**src/rtl/chacha20_stream_ctrl_pkg.sv**
```systemverilog
// Shared ChaCha20 stream-path types: keystream word, block geometry and controller states.
package chacha20_stream_ctrl_pkg;

    localparam int unsigned WORD_W    = 32;
    localparam int unsigned BLK_WORDS = 16;
    localparam int unsigned BLK_BYTES = 64;
    localparam int unsigned BLK_SH    = $clog2(BLK_BYTES);
    localparam int unsigned WIDX_W    = $clog2(BLK_WORDS);
    localparam int unsigned BIDX_W    = $clog2(BLK_BYTES);
    localparam int unsigned BLEFT_W   = BIDX_W + 1;
    localparam int unsigned CTR_W     = 32;

    typedef logic [WORD_W-1:0] word_t;

    typedef enum logic [2:0] {
        ST_IDLE,
        ST_REQ,
        ST_LOAD,
        ST_XOR,
        ST_FIN
    } ctrl_state_t;

endpackage

```
**src/rtl/chacha20_stream_ctrl_ks_buffer.sv**
```systemverilog
// One keystream block: 16x32 word-write register file with a byte-addressed read port.
module chacha20_stream_ctrl_ks_buffer
    import chacha20_stream_ctrl_pkg::*;
(
    input  logic              clk,
    input  logic              we,
    input  logic [WIDX_W-1:0] widx,
    input  word_t             wdata,
    input  logic [BIDX_W-1:0] bidx,
    output logic [7:0]        rd_byte_c
);

    word_t mem [BLK_WORDS];
    word_t rd_word_c;

    // Word write from the block core; contents need no reset.
    always_ff @(posedge clk) begin
        if (we) begin
            mem[widx] <= wdata;
        end
    end

    // Byte select: word bidx>>2, little-endian byte bidx&3.
    always_comb begin
        rd_word_c = mem[bidx[BIDX_W-1:2]];
        rd_byte_c = rd_word_c[{bidx[1:0], 3'b000} +: 8];
    end

endmodule

```
**src/rtl/chacha20_stream_ctrl.sv**
```systemverilog
// ChaCha20 stream controller: requests keystream blocks, buffers them and XORs plaintext bytes.
module chacha20_stream_ctrl
    import chacha20_stream_ctrl_pkg::*;
#(
    parameter int unsigned LEN_W = 16
) (
    input  logic             clk,
    input  logic             rst,
    input  logic             start,
    input  logic [CTR_W-1:0] ctr_init,
    input  logic [LEN_W-1:0] msg_len,
    output logic             busy,
    output logic             done,
    output logic             err,
    output logic             blk_req,
    output logic [CTR_W-1:0] blk_ctr,
    input  logic             ks_valid,
    input  word_t            ks_word,
    input  logic             pt_valid,
    output logic             pt_ready,
    input  logic [7:0]       pt_data,
    output logic             ct_valid,
    input  logic             ct_ready,
    output logic [7:0]       ct_data,
    output logic             ct_last
);

    localparam int unsigned LEXT_W = LEN_W + 1;
    localparam int unsigned CEXT_W = CTR_W + 1;

    ctrl_state_t        state;
    logic [CTR_W-1:0]   ctr;
    logic [LEN_W-1:0]   msg_rem;
    logic [BLEFT_W-1:0] bytes_left;
    logic [WIDX_W-1:0]  widx;
    logic [BIDX_W-1:0]  bidx;

    logic [LEXT_W-1:0]  nblk_c;
    logic               ovf_c;
    logic [BLEFT_W-1:0] first_left_c;
    logic               ct_free_c;
    logic               pt_fire_c;
    logic               ks_we_c;
    logic               last_byte_c;
    logic [7:0]         ks_byte_c;

    // Start-time checks: block count, counter overflow, and the size of the next block window.
    always_comb begin
        nblk_c       = (LEXT_W'(msg_len) + LEXT_W'(BLK_BYTES - 1)) >> BLK_SH;
        ovf_c        = (CEXT_W'(ctr_init) + CEXT_W'(nblk_c) - CEXT_W'(1)) > CEXT_W'({CTR_W{1'b1}});
        first_left_c = (msg_rem >= LEN_W'(BLK_BYTES)) ? BLEFT_W'(BLK_BYTES) : BLEFT_W'(msg_rem);
        ct_free_c    = !ct_valid || ct_ready;
        ks_we_c      = (state == ST_LOAD) && ks_valid;
        last_byte_c  = (msg_rem == LEN_W'(1));
        pt_fire_c    = pt_valid && pt_ready;
    end

    assign pt_ready = (state == ST_XOR) && (bytes_left != '0) && ct_free_c;

    chacha20_stream_ctrl_ks_buffer u_ks_buffer (
        .clk       (clk),
        .we        (ks_we_c),
        .widx      (widx),
        .wdata     (ks_word),
        .bidx      (bidx),
        .rd_byte_c (ks_byte_c)
    );

    // Message sequencing FSM with registered control outputs.
    always_ff @(posedge clk or negedge rst) begin
        if (!rst) begin
            state      <= ST_IDLE;
            ctr        <= '0;
            msg_rem    <= '0;
            bytes_left <= '0;
            widx       <= '0;
            bidx       <= '0;
            busy       <= 1'b0;
            done       <= 1'b0;
            err        <= 1'b0;
            blk_req    <= 1'b0;
            blk_ctr    <= '0;
        end else begin
            done    <= 1'b0;
            blk_req <= 1'b0;
            unique case (state)
                ST_IDLE: begin
                    if (start) begin
                        ctr     <= ctr_init;
                        msg_rem <= msg_len;
                        if (msg_len == '0) begin
                            err   <= 1'b0;
                            busy  <= 1'b1;
                            state <= ST_FIN;
                        end else if (ovf_c) begin
                            err <= 1'b1;
                        end else begin
                            err     <= 1'b0;
                            busy    <= 1'b1;
                            blk_req <= 1'b1;
                            blk_ctr <= ctr_init;
                            state   <= ST_REQ;
                        end
                    end
                end
                ST_REQ: begin
                    widx  <= '0;
                    state <= ST_LOAD;
                end
                ST_LOAD: begin
                    if (ks_valid) begin
                        widx <= widx + WIDX_W'(1);
                        if (widx == WIDX_W'(BLK_WORDS - 1)) begin
                            bidx       <= '0;
                            bytes_left <= first_left_c;
                            state      <= ST_XOR;
                        end
                    end
                end
                ST_XOR: begin
                    if (pt_fire_c) begin
                        bidx       <= bidx + BIDX_W'(1);
                        bytes_left <= bytes_left - BLEFT_W'(1);
                        msg_rem    <= msg_rem - LEN_W'(1);
                        if (last_byte_c) begin
                            state <= ST_FIN;
                        end else if (bytes_left == BLEFT_W'(1)) begin
                            ctr     <= ctr + CTR_W'(1);
                            blk_req <= 1'b1;
                            blk_ctr <= ctr + CTR_W'(1);
                            state   <= ST_REQ;
                        end
                    end
                end
                ST_FIN: begin
                    if (ct_free_c) begin
                        done  <= 1'b1;
                        busy  <= 1'b0;
                        state <= ST_IDLE;
                    end
                end
                default: state <= ST_IDLE;
            endcase
        end
    end

    // Ciphertext output register: load on plaintext accept, hold under stall, clear on drain.
    always_ff @(posedge clk or negedge rst) begin
        if (!rst) begin
            ct_valid <= 1'b0;
            ct_data  <= '0;
            ct_last  <= 1'b0;
        end else if (pt_fire_c) begin
            ct_valid <= 1'b1;
            ct_data  <= pt_data ^ ks_byte_c;
            ct_last  <= last_byte_c;
        end else if (ct_valid && ct_ready) begin
            ct_valid <= 1'b0;
            ct_last  <= 1'b0;
        end
    end

endmodule

```
**config.mk**
```make
export PLATFORM = ihp-sg13g2
export DESIGN_NAME = chacha20_stream_ctrl
export DESIGN_NICKNAME = d
export VERILOG_FILES = /design/src/rtl/chacha20_stream_ctrl_pkg.sv /design/src/rtl/chacha20_stream_ctrl_ks_buffer.sv /design/src/rtl/chacha20_stream_ctrl.sv
export SDC_FILE = /design/constraint.sdc
export NUM_CORES = 1
export LEC_CHECK = 0
export ABC_AREA = 1
export BUFFER_PORTS_ARGS = -buffer_cell sg13g2_buf_2
export CELL_PAD_IN_SITES_DETAIL_PLACEMENT = 1
export CELL_PAD_IN_SITES_GLOBAL_PLACEMENT = 1
export CORE_AREA = 20 20 432 435
export DETAILED_ROUTE_END_ITERATION = 12
export DIE_AREA = 0 0 452 455
export GPL_TIMING_DRIVEN = 0
export PLACE_DENSITY_LB_ADDON = 0.3
export SETUP_SLACK_MARGIN = 0.4
export SLEW_MARGIN = 20
export SYNTH_ARGS = -nofsm -noshare
export SYNTH_HDL_FRONTEND = slang
export SYNTH_HIERARCHICAL = 1
export SYNTH_SLANG_ARGS = --single-unit
```
**constraint.sdc**
```tcl
create_clock -name clk -period 3.2 [get_ports clk]
set_clock_uncertainty 0.1 [all_clocks]
set_input_delay 0.16 -clock clk [delete_from_list [all_inputs] [get_ports clk]]
set_output_delay 0.16 -clock clk [all_outputs]
set_load 0.03 [all_outputs]
```
**ihp-sg13g2_excerpts/config.mk**
```make
# Excerpt of ihp-sg13g2/config.mk
# A value set with ?= is a default, which the design's own settings replace.
export DONT_USE_CELLS += \
sg13g2_lgcp_1 \
sg13g2_sighold \
sg13g2_slgcp_1 \
sg13g2_dfrbp_2
export IO_PLACER_V ?= Metal2
export IO_PLACER_H ?= Metal3
export CORE_MARGIN ?= 17.5
export PLACE_DENSITY ?= 0.65
export MIN_ROUTING_LAYER    ?= Metal2
export MAX_ROUTING_LAYER    ?= Metal5
```
**ihp-sg13g2_excerpts/tech.lef**
```lef
# Excerpt of ihp-sg13g2/lef/sg13g2_tech.lef
LAYER Metal2
  TYPE ROUTING ;
  DIRECTION VERTICAL ;
  PITCH 0.48 ;
  WIDTH 0.20 ;
END Metal2
LAYER Metal3
  TYPE ROUTING ;
  DIRECTION HORIZONTAL ;
  PITCH 0.42 ;
  WIDTH 0.20 ;
END Metal3
LAYER Metal4
  TYPE ROUTING ;
  DIRECTION VERTICAL ;
  PITCH 0.48 ;
  WIDTH 0.20 ;
END Metal4
LAYER Metal5
  TYPE ROUTING ;
  DIRECTION HORIZONTAL ;
  PITCH 0.42 ;
  WIDTH 0.20 ;
END Metal5
# Excerpt of ihp-sg13g2/lef/sg13g2_stdcell.lef
SITE CoreSite
  CLASS CORE ;
  SIZE 0.48 BY 3.78 ;
END CoreSite
```
**ihp-sg13g2_excerpts/setRC.tcl**
```tcl
# Excerpt of ihp-sg13g2/setRC.tcl
# kohm/um and pF/um, for estimates until the routed wires are extracted.
set_layer_rc -layer Metal2 -resistance 2.53519E-03 -capacitance 1.69121E-04
set_layer_rc -layer Metal3 -resistance 1.54329E-03 -capacitance 1.82832E-04
set_layer_rc -layer Metal4 -resistance 6.31424E-04 -capacitance 1.66454E-04
set_layer_rc -layer Metal5 -resistance 6.84051E-04 -capacitance 8.57431E-05
set_wire_rc -signal -resistance 2.07259E-03 -capacitance 1.73072E-04
set_wire_rc -clock -resistance 2.48603E-03 -capacitance 1.44812E-04
```
**ihp-sg13g2_excerpts/cells.lib**
```liberty
/* An excerpt, not the whole library; the values are those that the flow read. It holds, for a
   selection of cell families, the type with the most total area after synthesis (run 1). It also
   covers part of the worst setup path after layout (run 1). Delay tables are given for some arcs of
   that path, cut to the rows and columns near its slews and loads. Of an arc's conditions, only
   those that set its delay on the path are kept. Further tables are examples, with their first few
   index points only. Other cells, attributes and tables are omitted. */
/* ihp-sg13g2/lib/sg13g2_stdcell_typ_1p20V_25C.lib */
library (sg13g2_stdcell_typ_1p20V_25C) {
  delay_model : table_lookup;
  capacitive_load_unit (1,pf);
  leakage_power_unit : "1pW";
  time_unit : "1ns";
  voltage_unit : "1V";
  nom_temperature : 25;
  nom_voltage : 1.2;
  operating_conditions (sg13g2_stdcell_typ_1p20V_25C) {
    process : 1;
    temperature : 25;
    voltage : 1.2;
  }
  lu_table_template (TIMING_DELAY_7x7ds1) {
    variable_1 : input_net_transition;
    variable_2 : total_output_net_capacitance;
  }
  power_lut_template (passive_POWER_7x1ds1) {
    variable_1 : input_transition_time;
  }
  cell (sg13g2_a21oi_1) {
    area : 9.072;
    cell_leakage_power : 114.477;
    pin (Y) {
      direction : "output";
      function : "!((A1*A2)+B1)";
    }
    pin (A1) {
      direction : "input";
      capacitance : 0.00301392;
    }
    pin (A2) {
      direction : "input";
      capacitance : 0.00304949;
    }
    pin (B1) {
      direction : "input";
      capacitance : 0.00287829;
    }
  }
  cell (sg13g2_a21oi_2) {
    area : 14.5152;
    pin (Y) {
      direction : "output";
      function : "!((A1*A2)+B1)";
      timing () {
        related_pin : "A1";
        timing_sense : negative_unate;
        timing_type : combinational;
        cell_rise (TIMING_DELAY_7x7ds1) {
          index_1 ("0.0186, 0.0966");
          index_2 ("0.001, 0.0468");
          values ( \
            "0.0426892, 0.17852", \
            "0.0672979, 0.210893" \
          );
        }
      }
    }
    pin (A1) {
      direction : "input";
      capacitance : 0.00581304;
    }
    pin (A2) {
      direction : "input";
      capacitance : 0.00608028;
    }
    pin (B1) {
      direction : "input";
      capacitance : 0.00564011;
    }
  }
  cell (sg13g2_buf_4) {
    area : 14.5152;
    pin (X) {
      direction : "output";
      function : "A";
      timing () {
        related_pin : "A";
        timing_sense : positive_unate;
        timing_type : combinational;
        cell_fall (TIMING_DELAY_7x7ds1) {
          index_1 ("0.0966, 0.174");
          index_2 ("0.001, 0.0936");
          values ( \
            "0.0998451, 0.165055", \
            "0.124525, 0.191821" \
          );
        }
      }
    }
    pin (A) {
      direction : "input";
      capacitance : 0.00370215;
    }
  }
  cell (sg13g2_dfrbpq_1) {
    area : 48.9888;
    cell_leakage_power : 510.516;
    pin (Q) {
      direction : "output";
      function : "IQ";
    }
    pin (CLK) {
      direction : "input";
      capacitance : 0.00276968;
      internal_power () {
        rise_power (passive_POWER_7x1ds1) {
          index_1 ("0.0186, 0.0966");
          values ( \
            "0.0110468, 0.0106605" \
          );
        }
      }
    }
    pin (D) {
      direction : "input";
      capacitance : 0.00141962;
    }
    pin (RESET_B) {
      direction : "input";
      capacitance : 0.00508666;
    }
    ff (IQ,IQN) {
      clear : "RESET_B'";
      clocked_on : "CLK";
      next_state : "D";
    }
  }
  cell (sg13g2_dfrbpq_2) {
    area : 50.8032;
    pin (Q) {
      direction : "output";
      function : "IQ";
      timing () {
        related_pin : "CLK";
        timing_sense : non_unate;
        timing_type : rising_edge;
        cell_rise (TIMING_DELAY_7x7ds1) {
          index_1 ("0.0186, 0.0966, 0.174");
          index_2 ("0.001, 0.0468");
          values ( \
            "0.167479, 0.239245", \
            "0.205028, 0.276785", \
            "0.230715, 0.302456" \
          );
        }
      }
    }
    pin (CLK) {
      direction : "input";
      capacitance : 0.00277906;
    }
    pin (D) {
      direction : "input";
      capacitance : 0.00142328;
    }
    pin (RESET_B) {
      direction : "input";
      capacitance : 0.00513072;
    }
    ff (IQ,IQN) {
      clear : "RESET_B'";
      clocked_on : "CLK";
      next_state : "D";
    }
  }
  cell (sg13g2_nand2_1) {
    area : 7.2576;
    cell_leakage_power : 81.2456;
    pin (Y) {
      direction : "output";
      function : "!(A*B)";
    }
    pin (A) {
      direction : "input";
      capacitance : 0.00288593;
    }
    pin (B) {
      direction : "input";
      capacitance : 0.00297812;
    }
  }
  cell (sg13g2_nor2_1) {
    area : 7.2576;
    cell_leakage_power : 82.9235;
    pin (Y) {
      direction : "output";
      function : "!(A+B)";
    }
    pin (A) {
      direction : "input";
      capacitance : 0.00304068;
    }
    pin (B) {
      direction : "input";
      capacitance : 0.00291906;
    }
  }
  cell (sg13g2_o21ai_1) {
    area : 9.072;
    cell_leakage_power : 126.64;
    pin (Y) {
      direction : "output";
      function : "!((A1+A2)*B1)";
      timing () {
        related_pin : "B1";
        timing_sense : negative_unate;
        timing_type : combinational;
        when : "(!A1 * A2)";
        cell_rise (TIMING_DELAY_7x7ds1) {
          index_1 ("0.0186, 0.0966, 0.174");
          index_2 ("0.001, 0.0234");
          values ( \
            "0.0262113, 0.103863", \
            "0.049992, 0.147256", \
            "0.0625123, 0.18345" \
          );
        }
      }
    }
    pin (A1) {
      direction : "input";
      capacitance : 0.00337155;
    }
    pin (A2) {
      direction : "input";
      capacitance : 0.0033406;
    }
    pin (B1) {
      direction : "input";
      capacitance : 0.00320963;
    }
  }
}
```
# Word-level counts from Yosys, hierarchy flattened
# Memory sizes are Yosys's and may differ from the RTL's.
# Cells that the tools add are included.
[totals] register_bits=114 ram_bits=512 memories=1
[memory_table] memory="u_ks_buffer.mem" depth=16 width=32 rd=1 rd_clocked_by_memory_dff=0 write_ports=1 line_no="chacha20_stream_ctrl_ks_buffer.sv:13" rtl="word_t mem [BLK_WORDS];"
[op_classes] add_sub_neg=8 magnitude_cmp=2 eq_ne=18 shifts=1 mux=54 n_bitwise=1 n_reduce_logical=23
[ops] cell="2-to-1 mux 32 bit" n=7
[ops] cell="case mux 32 bit (2 select lines)" n=2
[ops] cell="adder 32 x 11 -> 33 bit" n=1
[ops] cell="> comparator 33 x 32 -> 1 bit, second input constant" n=1
[ops] cell="subtractor 33 x 1 -> 33 bit, second input constant" n=1
[ops] cell="adder 32 x 1 -> 32 bit, second input constant" n=1
[ops] cell="2-to-1 mux 16 bit" n=2
[ops] cell="case mux 16 bit (2 select lines)" n=1
[ops] cell="indexed part select 32 x 6 -> 8 bit" n=1
[ops] cell="2-to-1 mux 7 bit" n=4
[ops] cell="2-to-1 mux 3 bit" n=9
[ops] cell="2-to-1 mux 1 bit" n=19
[ops] cell="2-to-1 mux 6 bit" n=3
[ops] cell="adder 16 x 6 -> 17 bit, second input constant" n=1
[ops] cell="equality test 16 x 1 -> 1 bit, second input constant" n=1
[ops] cell=">= comparator 16 x 7 -> 1 bit, second input constant" n=1
[ops] cell="logical NOT 16 bit" n=1
[ops] cell="subtractor 16 x 1 -> 16 bit, second input constant" n=1
[ops] cell="case mux 3 bit (5 select lines)" n=1
[ops] cell="inequality test 2 bit, second input constant" n=7
[ops] cell="case mux 7 bit (2 select lines)" n=1
[ops] cell="AND reduction 7 bit" n=2
[ops] cell="case mux 6 bit (2 select lines)" n=1
[ops] cell="nonzero test 2 bit" n=5
[ops] cell="other kinds (24)" n=33

# Logic depth before layout (Yosys ltp)
# Gate-level depths: netlist (run 1).
[logic_depth] ltp_word=8 ltp_mapped=30

# Cells and area by module
# The synthesis (run 1) kept the hierarchy.
[modules_own_cells] mod="chacha20_stream_ctrl_ks_buffer" instances=1 cells_per_inst=2988 area_per_inst_um2=46911.3
[modules_own_cells] mod="chacha20_stream_ctrl" instances=1 cells_per_inst=909 area_per_inst_um2=12174.2

# Worst setup path after synthesis (run 1)
# OpenSTA, ideal clock, no wires.
[synth_timing] kind="register to register" start="register ctr[0]" end="register ctr[30]" setup_ps=126 t_arrival_ps=2372 required_time_ps=2974 slack_ps=602 stages_incl_launch_ff=18 path_cell_list="dfrbpq_1 nand2_2 nor3_2 nand4_1 nor3_2 nand4_1 nor3_2 nand4_1 nor3_2 nand4_1 nor3_2 nand4_1 buf_4 nor3_2 xnor2_1 nand2_1 nand2_2 a21oi_2"
[synth_between] elab_chain_cells=5
[synth_lines] element="start, declared" line_no="chacha20_stream_ctrl.sv:32" rtl="logic [CTR_W-1:0] ctr;"
[synth_lines] element="start signal, assigned" line_no="chacha20_stream_ctrl.sv:89" rtl="ctr <= ctr_init;"
[synth_lines] element="start signal, assigned" line_no="chacha20_stream_ctrl.sv:128" rtl="ctr <= ctr + CTR_W'(1);"
[synth_lines] element="adder 32 x 1 -> 32 bit" line_no="chacha20_stream_ctrl.sv:128"
[synth_lines] element="2-to-1 mux 32 bit" line_no="chacha20_stream_ctrl.sv:127" rtl="end else if (bytes_left == BLEFT_W'(1)) begin"
[synth_lines] element="2-to-1 mux 32 bit" line_no="chacha20_stream_ctrl.sv:125" rtl="if (last_byte_c) begin"
[synth_lines] element="2-to-1 mux 32 bit" line_no="chacha20_stream_ctrl.sv:121" rtl="if (pt_fire_c) begin"
[synth_lines] element="case mux 32 bit (2 select lines)" line_no="chacha20_stream_ctrl.sv:86" rtl="unique case (state)"
# Every way passes these cells. The select of a mux whose other input is x is not followed.
# A chain may end at the register's enable or synchronous reset.

# Worst setup path after layout (run 1)
[layout_timing] start="register ctr[1]" end="register ctr[18]"
# The elaborated chain is that of the path after synthesis.

# The excerpt's cells in the synthesized netlist (run 1)
[synth_cell_usage] cell_type="dfrbpq_1" n=626 area_um2=30667.0
[synth_cell_usage] cell_type="nand2_1" n=884 area_um2=6415.7
[synth_cell_usage] cell_type="o21ai_1" n=583 area_um2=5289.0
[synth_cell_usage] cell_type="a21oi_1" n=262 area_um2=2376.9
[synth_cell_usage] cell_type="nor2_1" n=248 area_um2=1799.9
[synth_cell_usage] cell_type="buf_4" n=62 area_um2=899.9
[synth_cell_usage] cell_type="a21oi_2" n=3 area_um2=43.5
[synth_cell_usage] cell_type="other types (28)" n=1229 area_um2=11593.6
[synth_cell_usage] cell_type="total" n=3897 area_um2=59085.5

# Cell delays on the worst setup path of the routed design (run 1)
# Loads are pin plus wire capacitance. Wire resistance can move a delay away from a plain table lookup.
[layout_launch] kind="register to register" launch_clk_at_ns=0.3500
[layout_arcs] cell_type="dfrbpq_2" arc="CLK -> Q" edges="rise -> rise" wire_delay_in_ns=0.0000 input_slew_ns=0.0248 load_pF=0.0115 arc_delay_ns=0.1869
[layout_arcs] cell_type="nand2_2" arc="B -> Y" edges="rise -> fall" wire_delay_in_ns=0.0002 input_slew_ns=0.0373 load_pF=0.0156 arc_delay_ns=0.0719
[layout_arcs] cell_type="nor3_2" arc="B -> Y" edges="fall -> rise" wire_delay_in_ns=0.0002 input_slew_ns=0.0591 load_pF=0.0081 arc_delay_ns=0.1096
[layout_arcs] cell_type="nand4_1" arc="A -> Y" edges="rise -> fall" wire_delay_in_ns=0.0001 input_slew_ns=0.0888 load_pF=0.0038 arc_delay_ns=0.1041
[layout_arcs] cell_type="buf_2" arc="A -> X" edges="fall -> fall" wire_delay_in_ns=0.0000 input_slew_ns=0.0878 load_pF=0.0187 arc_delay_ns=0.1172
[layout_arcs] cell_type="nor3_2" arc="B -> Y" edges="fall -> rise" wire_delay_in_ns=0.0006 input_slew_ns=0.0420 load_pF=0.0080 arc_delay_ns=0.1034
[layout_arcs] cell_type="nand4_1" arc="A -> Y" edges="rise -> fall" wire_delay_in_ns=0.0001 input_slew_ns=0.0882 load_pF=0.0058 arc_delay_ns=0.1202
[layout_arcs] cell_type="buf_4" arc="A -> X" edges="fall -> fall" wire_delay_in_ns=0.0001 input_slew_ns=0.1058 load_pF=0.0226 arc_delay_ns=0.1178
[layout_arcs] cell_type="nor3_2" arc="C -> Y" edges="fall -> rise" wire_delay_in_ns=0.0007 input_slew_ns=0.0337 load_pF=0.0093 arc_delay_ns=0.0885
[layout_arcs] cell_type="nand4_1" arc="A -> Y" edges="rise -> fall" wire_delay_in_ns=0.0001 input_slew_ns=0.0947 load_pF=0.0097 arc_delay_ns=0.1549
[layout_arcs] cell_type="buf_1" arc="A -> X" edges="fall -> fall" wire_delay_in_ns=0.0001 input_slew_ns=0.1436 load_pF=0.0070 arc_delay_ns=0.1131
[layout_arcs] cell_type="buf_1" arc="A -> X" edges="fall -> fall" wire_delay_in_ns=0.0001 input_slew_ns=0.0346 load_pF=0.0040 arc_delay_ns=0.0668
[layout_arcs] cell_type="(+4 left out)"
[layout_arcs] cell_type="buf_1" arc="A -> X" edges="fall -> fall" wire_delay_in_ns=0.0000 input_slew_ns=0.0243 load_pF=0.0030 arc_delay_ns=0.0601
[layout_arcs] cell_type="buf_1" arc="A -> X" edges="fall -> fall" wire_delay_in_ns=0.0000 input_slew_ns=0.0200 load_pF=0.0045 arc_delay_ns=0.0618
[layout_arcs] cell_type="buf_2" arc="A -> X" edges="fall -> fall" wire_delay_in_ns=0.0000 input_slew_ns=0.0237 load_pF=0.0072 arc_delay_ns=0.0717
[layout_arcs] cell_type="buf_2" arc="A -> X" edges="fall -> fall" wire_delay_in_ns=0.0001 input_slew_ns=0.0242 load_pF=0.0099 arc_delay_ns=0.0756
[layout_arcs] cell_type="buf_2" arc="A -> X" edges="fall -> fall" wire_delay_in_ns=0.0002 input_slew_ns=0.0278 load_pF=0.0079 arc_delay_ns=0.0746
[layout_arcs] cell_type="buf_1" arc="A -> X" edges="fall -> fall" wire_delay_in_ns=0.0001 input_slew_ns=0.0253 load_pF=0.0057 arc_delay_ns=0.0671
[layout_arcs] cell_type="buf_2" arc="A -> X" edges="fall -> fall" wire_delay_in_ns=0.0000 input_slew_ns=0.0272 load_pF=0.0180 arc_delay_ns=0.0878
[layout_arcs] cell_type="o21ai_1" arc="A1 -> Y" edges="fall -> rise" wire_delay_in_ns=0.0004 input_slew_ns=0.0396 load_pF=0.0039 arc_delay_ns=0.0950
[layout_arcs] cell_type="nand2b_1" arc="B -> Y" edges="rise -> fall" wire_delay_in_ns=0.0000 input_slew_ns=0.0821 load_pF=0.0064 arc_delay_ns=0.0821
[layout_arcs] cell_type="a21oi_2" arc="A1 -> Y" edges="fall -> rise" wire_delay_in_ns=0.0001 input_slew_ns=0.0550 load_pF=0.0159 arc_delay_ns=0.0994
[layout_arcs] cell_type="nand2_2" arc="A -> Y" edges="rise -> fall" wire_delay_in_ns=0.0002 input_slew_ns=0.1002 load_pF=0.0060 arc_delay_ns=0.0624
[layout_arcs] cell_type="o21ai_1" arc="B1 -> Y" edges="fall -> rise" wire_delay_in_ns=0.0001 input_slew_ns=0.0513 load_pF=0.0054 arc_delay_ns=0.0531
[layout_path_end] t_arrival_ns=2.8710 required_time_ns=3.3033 slack_ns=0.4323

==> results of run 1 <==
[registers in the layout, summed over array words and instances (netlist names), 3 cells and up]
| signal | cells |
|---|---|
| ct_data | 8 |
| msg_rem | 16 |
| bytes_left | 7 |
| ctr | 32 |
| widx | 4 |
| u_ks_buffer/mem | 512 |
| state | 3 |
| bidx | 6 |
| blk_ctr | 32 |
[layer usage]
| layer | global-route usage (%) | wire length (um) | up-vias |
|---|---|---|---|
| Metal1 | - | - | 15070 |
| Metal4 | 1.544 | 17660 | 107 |
| Metal2 | 30.98 | 102600 | 15780 |
| Metal3 | 24.03 | 106700 | 1476 |
| Metal5 | 0.2558 | 1902 | - |
[per-stage QoR]
stage / hold WS, ns / worst slack [ns] / setup TNS [ns] / utilization (%)
after CTS: 0.01644 / 0.3597 / 0 / 42.72
after floorplan: 0.1570 / 0.6022 / 0 / -
after detailed placement: 0.1787 / -1.080 / -11.43 / 39.02
final: 0.07553 / 0.4323 / 0 / 42.95
after global placement: 0.1754 / -0.03249 / -0.03249 / 37.75
after global routing: 0.01166 / 0.2376 / 0 / 42.95
[critical path: cells and delay by family (launching register included)]
family | cells | cell delay, ns
simple gates | 9 | 0.88
flops | 1 | 0.19
buf+inv | 15 | 1.20
compound gates | 3 | 0.25
[cells by family after synthesis]
| logic type | share of synthesized area (%) |
|---|---|
| buffers and inverters | 9.593 |
| and+or+nand+nor | 24.04 |
| xor gates and xnor gates | 0.7616 |
| AOI/OAI and AO/OA | 13.39 |
| DFF | 51.90 |
| muxes | 0.3071 |
| other | 0.01228 |
[worst paths after layout]
path / start / to / slack [ns] / cells after the start
setup / recovery: ctr[1] / ctr[18] / 0.43 / 27
hold / removal: ks_word[30] / u_ks_buffer/mem[11][30] / 0.08 / 3
setup reg to reg: ctr[1] / ctr[18] / 0.43 / 27
hold reg to reg: blk_ctr[3] / blk_ctr[3] / 0.18 / 2
max in group asynchronous: rst / blk_ctr[3] / 2.09 / 5
min in group asynchronous: rst / ctr[29] / 0.13 / 2
[layout make-up]
type / count / area [um^2]
clock buffers: 98 / 4445
tie cells: 512 / 3716
inverters: 305 / 1698
repair buffers: 569 / 5521
fillers: 12020 / 96800
multi-input cells: 2673 / 22850
plain buffers: 292 / 3983
flip-flops and latches: 626 / 30670
[power groups by stage]
stage | Clock (mW) | Sequential [mW] | Combinational (mW)
6_report | 6.97 | 16.3 | 10.5
5_1_grt | 7.22 | 16.5 | 11.3
4_1_cts | 6.94 | 16.2 | 10.1
3_5_place_dp | 0 | 16.3 | 9.97
3_3_place_gp | 0 | 16.2 | 9.10
2_1_floorplan | 0 | 16.2 | 5.67
[layout by cell type, fill, tap and decap left out, types with 51 or more instances in the layout]
cell	instances
nand2_1	869
dfrbpq_1	624
o21ai_1	583
tiehi	512
nand3_1	357
buf_1	318
buf_2	307
inv_1	298
a21oi_1	258
nor2_1	244
nand2b_1	181
buf_16	110
buf_4	89
dlygate4sd3_1	84
buf_8	51
[what timing repair did]
action / 4_1_cts / 5_1_grt
gates resized for setup: 78 / 76
setup buffers: 31 / 18
hold endpoints to repair: 206 / 0
setup endpoints to repair: 58 / 86
hold buffers: 84 / 0
pin swaps: 14 / 22
==> results_dict.tcl, run 1 <==
set metrics [dict create \
    syn_area_um2 59090 \
    taps 0 \
    slowest_stage "dfrbpq_2" \
    grt_pass1_wl_um 305700 \
    netlist-cell-type-count 35 \
    ant_nets 0 \
    p_seq_share_pct 48.2 \
    grt_overflow_total 0 \
    dpl.hpwl_um 176200 \
    gp_congestion 0.4929 \
    drt_first_pass_iters 5 \
    p_sw_share_pct 31.17 \
    maxCapViolations 0 \
    wirelength_um 228900 \
    die_height_um 455 \
    status "complete, but fails checks" \
    synth_top_area_cell "dfrbpq_1" \
    placed_area_um2 66210 \
    grtUsageTotal_pct 14.04 \
    crit_required_ns 3.30 \
    io_buffers 139 \
    cp_common_cell "buf_1" \
    synth-seq-cells 626 \
    cpPeakStageDelay_ns 0.19 \
    drc 0 \
    synth_top_area_share_pct 51.90 \
    finalPower_mw 33.80 \
    cts_buffer_depth 3 \
    path_clk_slew_ns 0.02 \
    crit_path_start_kind "flop" \
    synth_area_leaders "dfrbpq_1 52%, nand2_1 11%, o21ai_1 9.0%" \
    violations "max-fanout violations" \
    antenna_found_initial 0 \
    maxSlewHeadroom_pct 73.35 \
    setup_viol 0 \
    tritoncts.num_buffers 96 \
    intPower_mw 23.25 \
    vdd_drop_max_mv 15.15 \
    cts-htree-levels 4 \
    cp_max_fo 3 \
    final_cells 5075 \
    syn_avg_cell_area_um2 15.16 \
    tightest_slew_ns 0.6682 \
    pwr-share-clk_pct 20.6 \
    placed_cells 4844 \
    io_pins 141 \
    ys.flop_type "dfrbpq_1" \
    ys_warn_count 4 \
    final_max_slew_viol_count 0 \
    fp.dieW_um 452 \
    post_drt_wl_per_cell_um 45.10 \
    synthCells 3897 \
    power_density_nw_per_um2 463.7 \
    cts_root_buffer "buf_16" \
    vias 32430 \
    period_share_pct 86.49 \
    drv_fanout 1 \
    fin_area_um2 72890 \
    cts_sinks 626 \
    nets 5169 \
    clkLatencyLatePin_ns 0.35 \
    grt_pass1_vias 31760 \
    initial_core_util_pct 34.82 \
    grt_max_degree 17 \
    p_sw_mw 10.54 \
    rsz0062_at_grt "yes" \
    crit_type "flop to flop" \
    seq_area_frac_synth_pct 51.90 \
    routed_via_density 6.390 \
    tritoncts "done" \
    hold_viol_final 0 \
    synth_common_cells "884 x nand2_1, 626 x dfrbpq_1, 583 x o21ai_1, 357 x nand3_1, 301 x inv_1" \
    syn_to_final_growth_pct 23.36 \
    diodes 0 \
    fp-row-count 109 \
    critPathCaptureType "flop" \
    min_period_ns 2.768 \
    p_comb_share_pct 31.2 \
    worst_ep_arrival_time_ns 2.87 \
    hold_path.class "input pin to flop" \
    yosysMostFrequentCell "nand2_1" \
    drt_iter0_drc 2707 \
    core_area_um2 169700 \
    dieArea_um2 205700 \
    drive_above_1_share_pct 12.06 \
    power.leakage_nw 6010 \
    fmax_ghz 0.3613 \
]
Power figures use the tool's default switching activity.
==> run 2, diff against run 1 <==
--- a/config.mk
+++ b/config.mk
@@ -10,6 +10,7 @@
 export CELL_PAD_IN_SITES_DETAIL_PLACEMENT = 1
 export CELL_PAD_IN_SITES_GLOBAL_PLACEMENT = 1
 export CORE_AREA = 20 20 432 435
+export CTS_CLUSTER_SIZE = 4
 export DETAILED_ROUTE_END_ITERATION = 12
 export DIE_AREA = 0 0 452 455
 export GPL_TIMING_DRIVEN = 0
==> constraint.sdc (replaced) <==
create_clock -name clk -period 3.2 [get_ports clk]
set_clock_uncertainty 0.1 [all_clocks]
set_input_delay 0.48 -clock clk [delete_from_list [all_inputs] [get_ports clk]]
set_output_delay 0.48 -clock clk [all_outputs]
set_load 0.03 [all_outputs]
==> run 2 against run 1 <==
  * The flow still finishes with violations (max-fanout violations)
  * First-iteration DRC count down 1.7%
  * Maximum frequency down 5.6%
  * Routed wire length up 1.5%
  * Register-to-register slack worse by 0.03 ns
==> results_dict.tcl, run 2 (synthesized netlist as in run 1, its figures left out) <==
set metrics [dict create \
    maxSlewHeadroom_pct 72.25 \
    hold_buffers 0 \
    largest_register_ffs 512 \
    final_cell_mix "855 x nand2_1, 624 x dfrbpq_1, 583 x o21ai_1" \
    p_sw_mw 11.60 \
    dpl.hpwl_um 176200 \
    reg.largest.list "u_ks_buffer/mem (512), blk_ctr (32), ctr (32)" \
    wirelength_um 232400 \
    p_sw_share_pct 29.09 \
    drt_iter0_drc 2661 \
    dieArea_um2 205700 \
    io_buffers 139 \
    cts_buffer_depth 4 \
    maxCapViolations 0 \
    fmax_ghz 0.3411 \
    vdd_drop_max_mv 17.26 \
    grtUsageTotal_pct 14.23 \
    io_pins 141 \
    final_cells 5131 \
    cts_sinks 626 \
    intPower_mw 28.28 \
    tritoncts.num_buffers 206 \
    cp_common_cell "buf_1" \
    drc 0 \
    die_height_um 455 \
    grt_max_degree 17 \
    placed_area_um2 66210 \
    cts-htree-levels 5 \
    hold_path.class "input pin to flop" \
    nets 5223 \
    min_period_ns 2.932 \
    crit_path_start_kind "input pin" \
    fp-row-count 109 \
    initial_core_util_pct 34.82 \
    post_drt_wl_per_cell_um 45.28 \
    routed_via_density 6.381 \
    taps 0 \
    tritoncts "done" \
    p_seq_share_pct 40.9 \
    worst_ep_arrival_time_ns 3.13 \
    clkLatencyLatePin_ns 0.42 \
    slowest_stage "nand3b_1" \
    crit_type "input pin to flop" \
    period_share_pct 91.61 \
    gp_congestion 0.4929 \
    final_common_cell "nand2_1" \
    cpPeakStageDelay_ns 0.15 \
    setup_viol 0 \
    status "complete, but fails checks" \
    wl_metal4_um 17360 \
    drv_fanout 1 \
    dr_wl_metal3_um 107600 \
    crit_required_ns 3.40 \
    vias 32740 \
    placed_cells 4844 \
    grt_overflow_total 0 \
    grt_pass1_wl_um 310200 \
    antenna_found_initial 0 \
    hold_viol_final 0 \
    power.leakage_nw 5865 \
    pwr-share-clk_pct 32.6 \
    drt_first_pass_iters 6 \
    path_clk_slew_ns 0.02 \
    wl_metal2_um 105300 \
    core_area_um2 169700 \
    grt_pass1_vias 32150 \
    syn_to_final_growth_pct 30.46 \
    cp_max_fo 4 \
    power_density_nw_per_um2 517.4 \
    drive_above_1_share_pct 15.01 \
    final_max_slew_viol_count 0 \
    ant_nets 0 \
    fp.dieW_um 452 \
    violations "max-fanout violations" \
    regMostFlops "u_ks_buffer/mem" \
    rsz0062_at_grt "yes" \
    cts_root_buffer "buf_16" \
    p_comb_share_pct 26.5 \
    fin_area_um2 77080 \
    diodes 0 \
    tightest_slew_ns 0.6958 \
    nFillCells 11720 \
    critPathCaptureType "flop" \
]
==> run 2: final timing paths <==
kind                                  from  slack, ns  cells after the start                     end
max in group asynchronous              rst       1.83                      5              blk_ctr[7]
worst max-delay path            msg_len[4]       0.27                     34                    busy
worst max register to register      ctr[1]       0.40                     27                 ctr[18]
min in group asynchronous              rst       0.39                      2                 ctr[29]
worst min-delay path            ks_word[1]       0.14                      3  u_ks_buffer/mem[13][1]
worst min register to register  blk_ctr[3]       0.18                      2              blk_ctr[3]
==> run 2: critical path: cells and delay by family <==
kind	cells	cell delay, ns
buffers and inverters	15	1.17
AOI/OAI and AO/OA	2	0.20
xor gates and xnor gates	1	0.12
and+or+nand+nor	16	1.17
==> run 2: metal layers <==
layer,global-route usage [%],vias up,part of all wire (%)
Metal1,-,15220,-
Metal2,31.39,15900,45
Metal3,24.28,1519,46
Metal4,1.655,103,7.5
Metal5,0.2690,-,0.87
==> run 2: per-stage QoR <==
step | utilization (%) | power [mW] | hold WS (ns) | setup WS (ns) | setup TNS [ns]
floorplan | - | 21.88 | 0.1653 | 0.5346 | 0
global placement | 37.75 | 25.34 | 0.1754 | -0.2773 | -5.194
detailed placement | 39.02 | 26.28 | 0.1787 | -1.080 | -19.05
CTS | 44.96 | 39.36 | 0.05902 | 0.3726 | 0
global route | 45.43 | 41.17 | 0.01560 | 0.1813 | 0
finish | 45.43 | 39.88 | 0.1423 | 0.2683 | 0
==> run 2: power by group through the flow <==
| stage | clock, mW | combinational, mW | sequential (mW) |
|---|---|---|---|
| 6_report | 13.0 | 10.6 | 16.3 |
| 5_1_grt | 13.4 | 11.3 | 16.5 |
| 4_1_cts | 13.0 | 10.1 | 16.3 |
| 3_5_place_dp | 0 | 9.97 | 16.3 |
| 3_3_place_gp | 0 | 9.10 | 16.2 |
| 2_1_floorplan | 0 | 5.67 | 16.2 |
==> run 2: area by class of cell <==
cell class,instances,area [um^2],share of cell area [%]
Timing Repair Buffer,513,4500,5.838
Clock inverter,1,7.258,0.009416
Multi-Input combinational cell,2673,22990,29.83
Clock buffer,209,9480,12.30
Inverter,305,1698,2.203
Buffer,292,4017,5.211
Sequential cell,626,30670,39.79
Tie cell,512,3716,4.821
==> run 2: timing repair <==
action	in CTS	in global routing
resized for setup	85	123
pin swaps	14	41
endpoints found under the setup margin	60	100
setup buffers	48	29
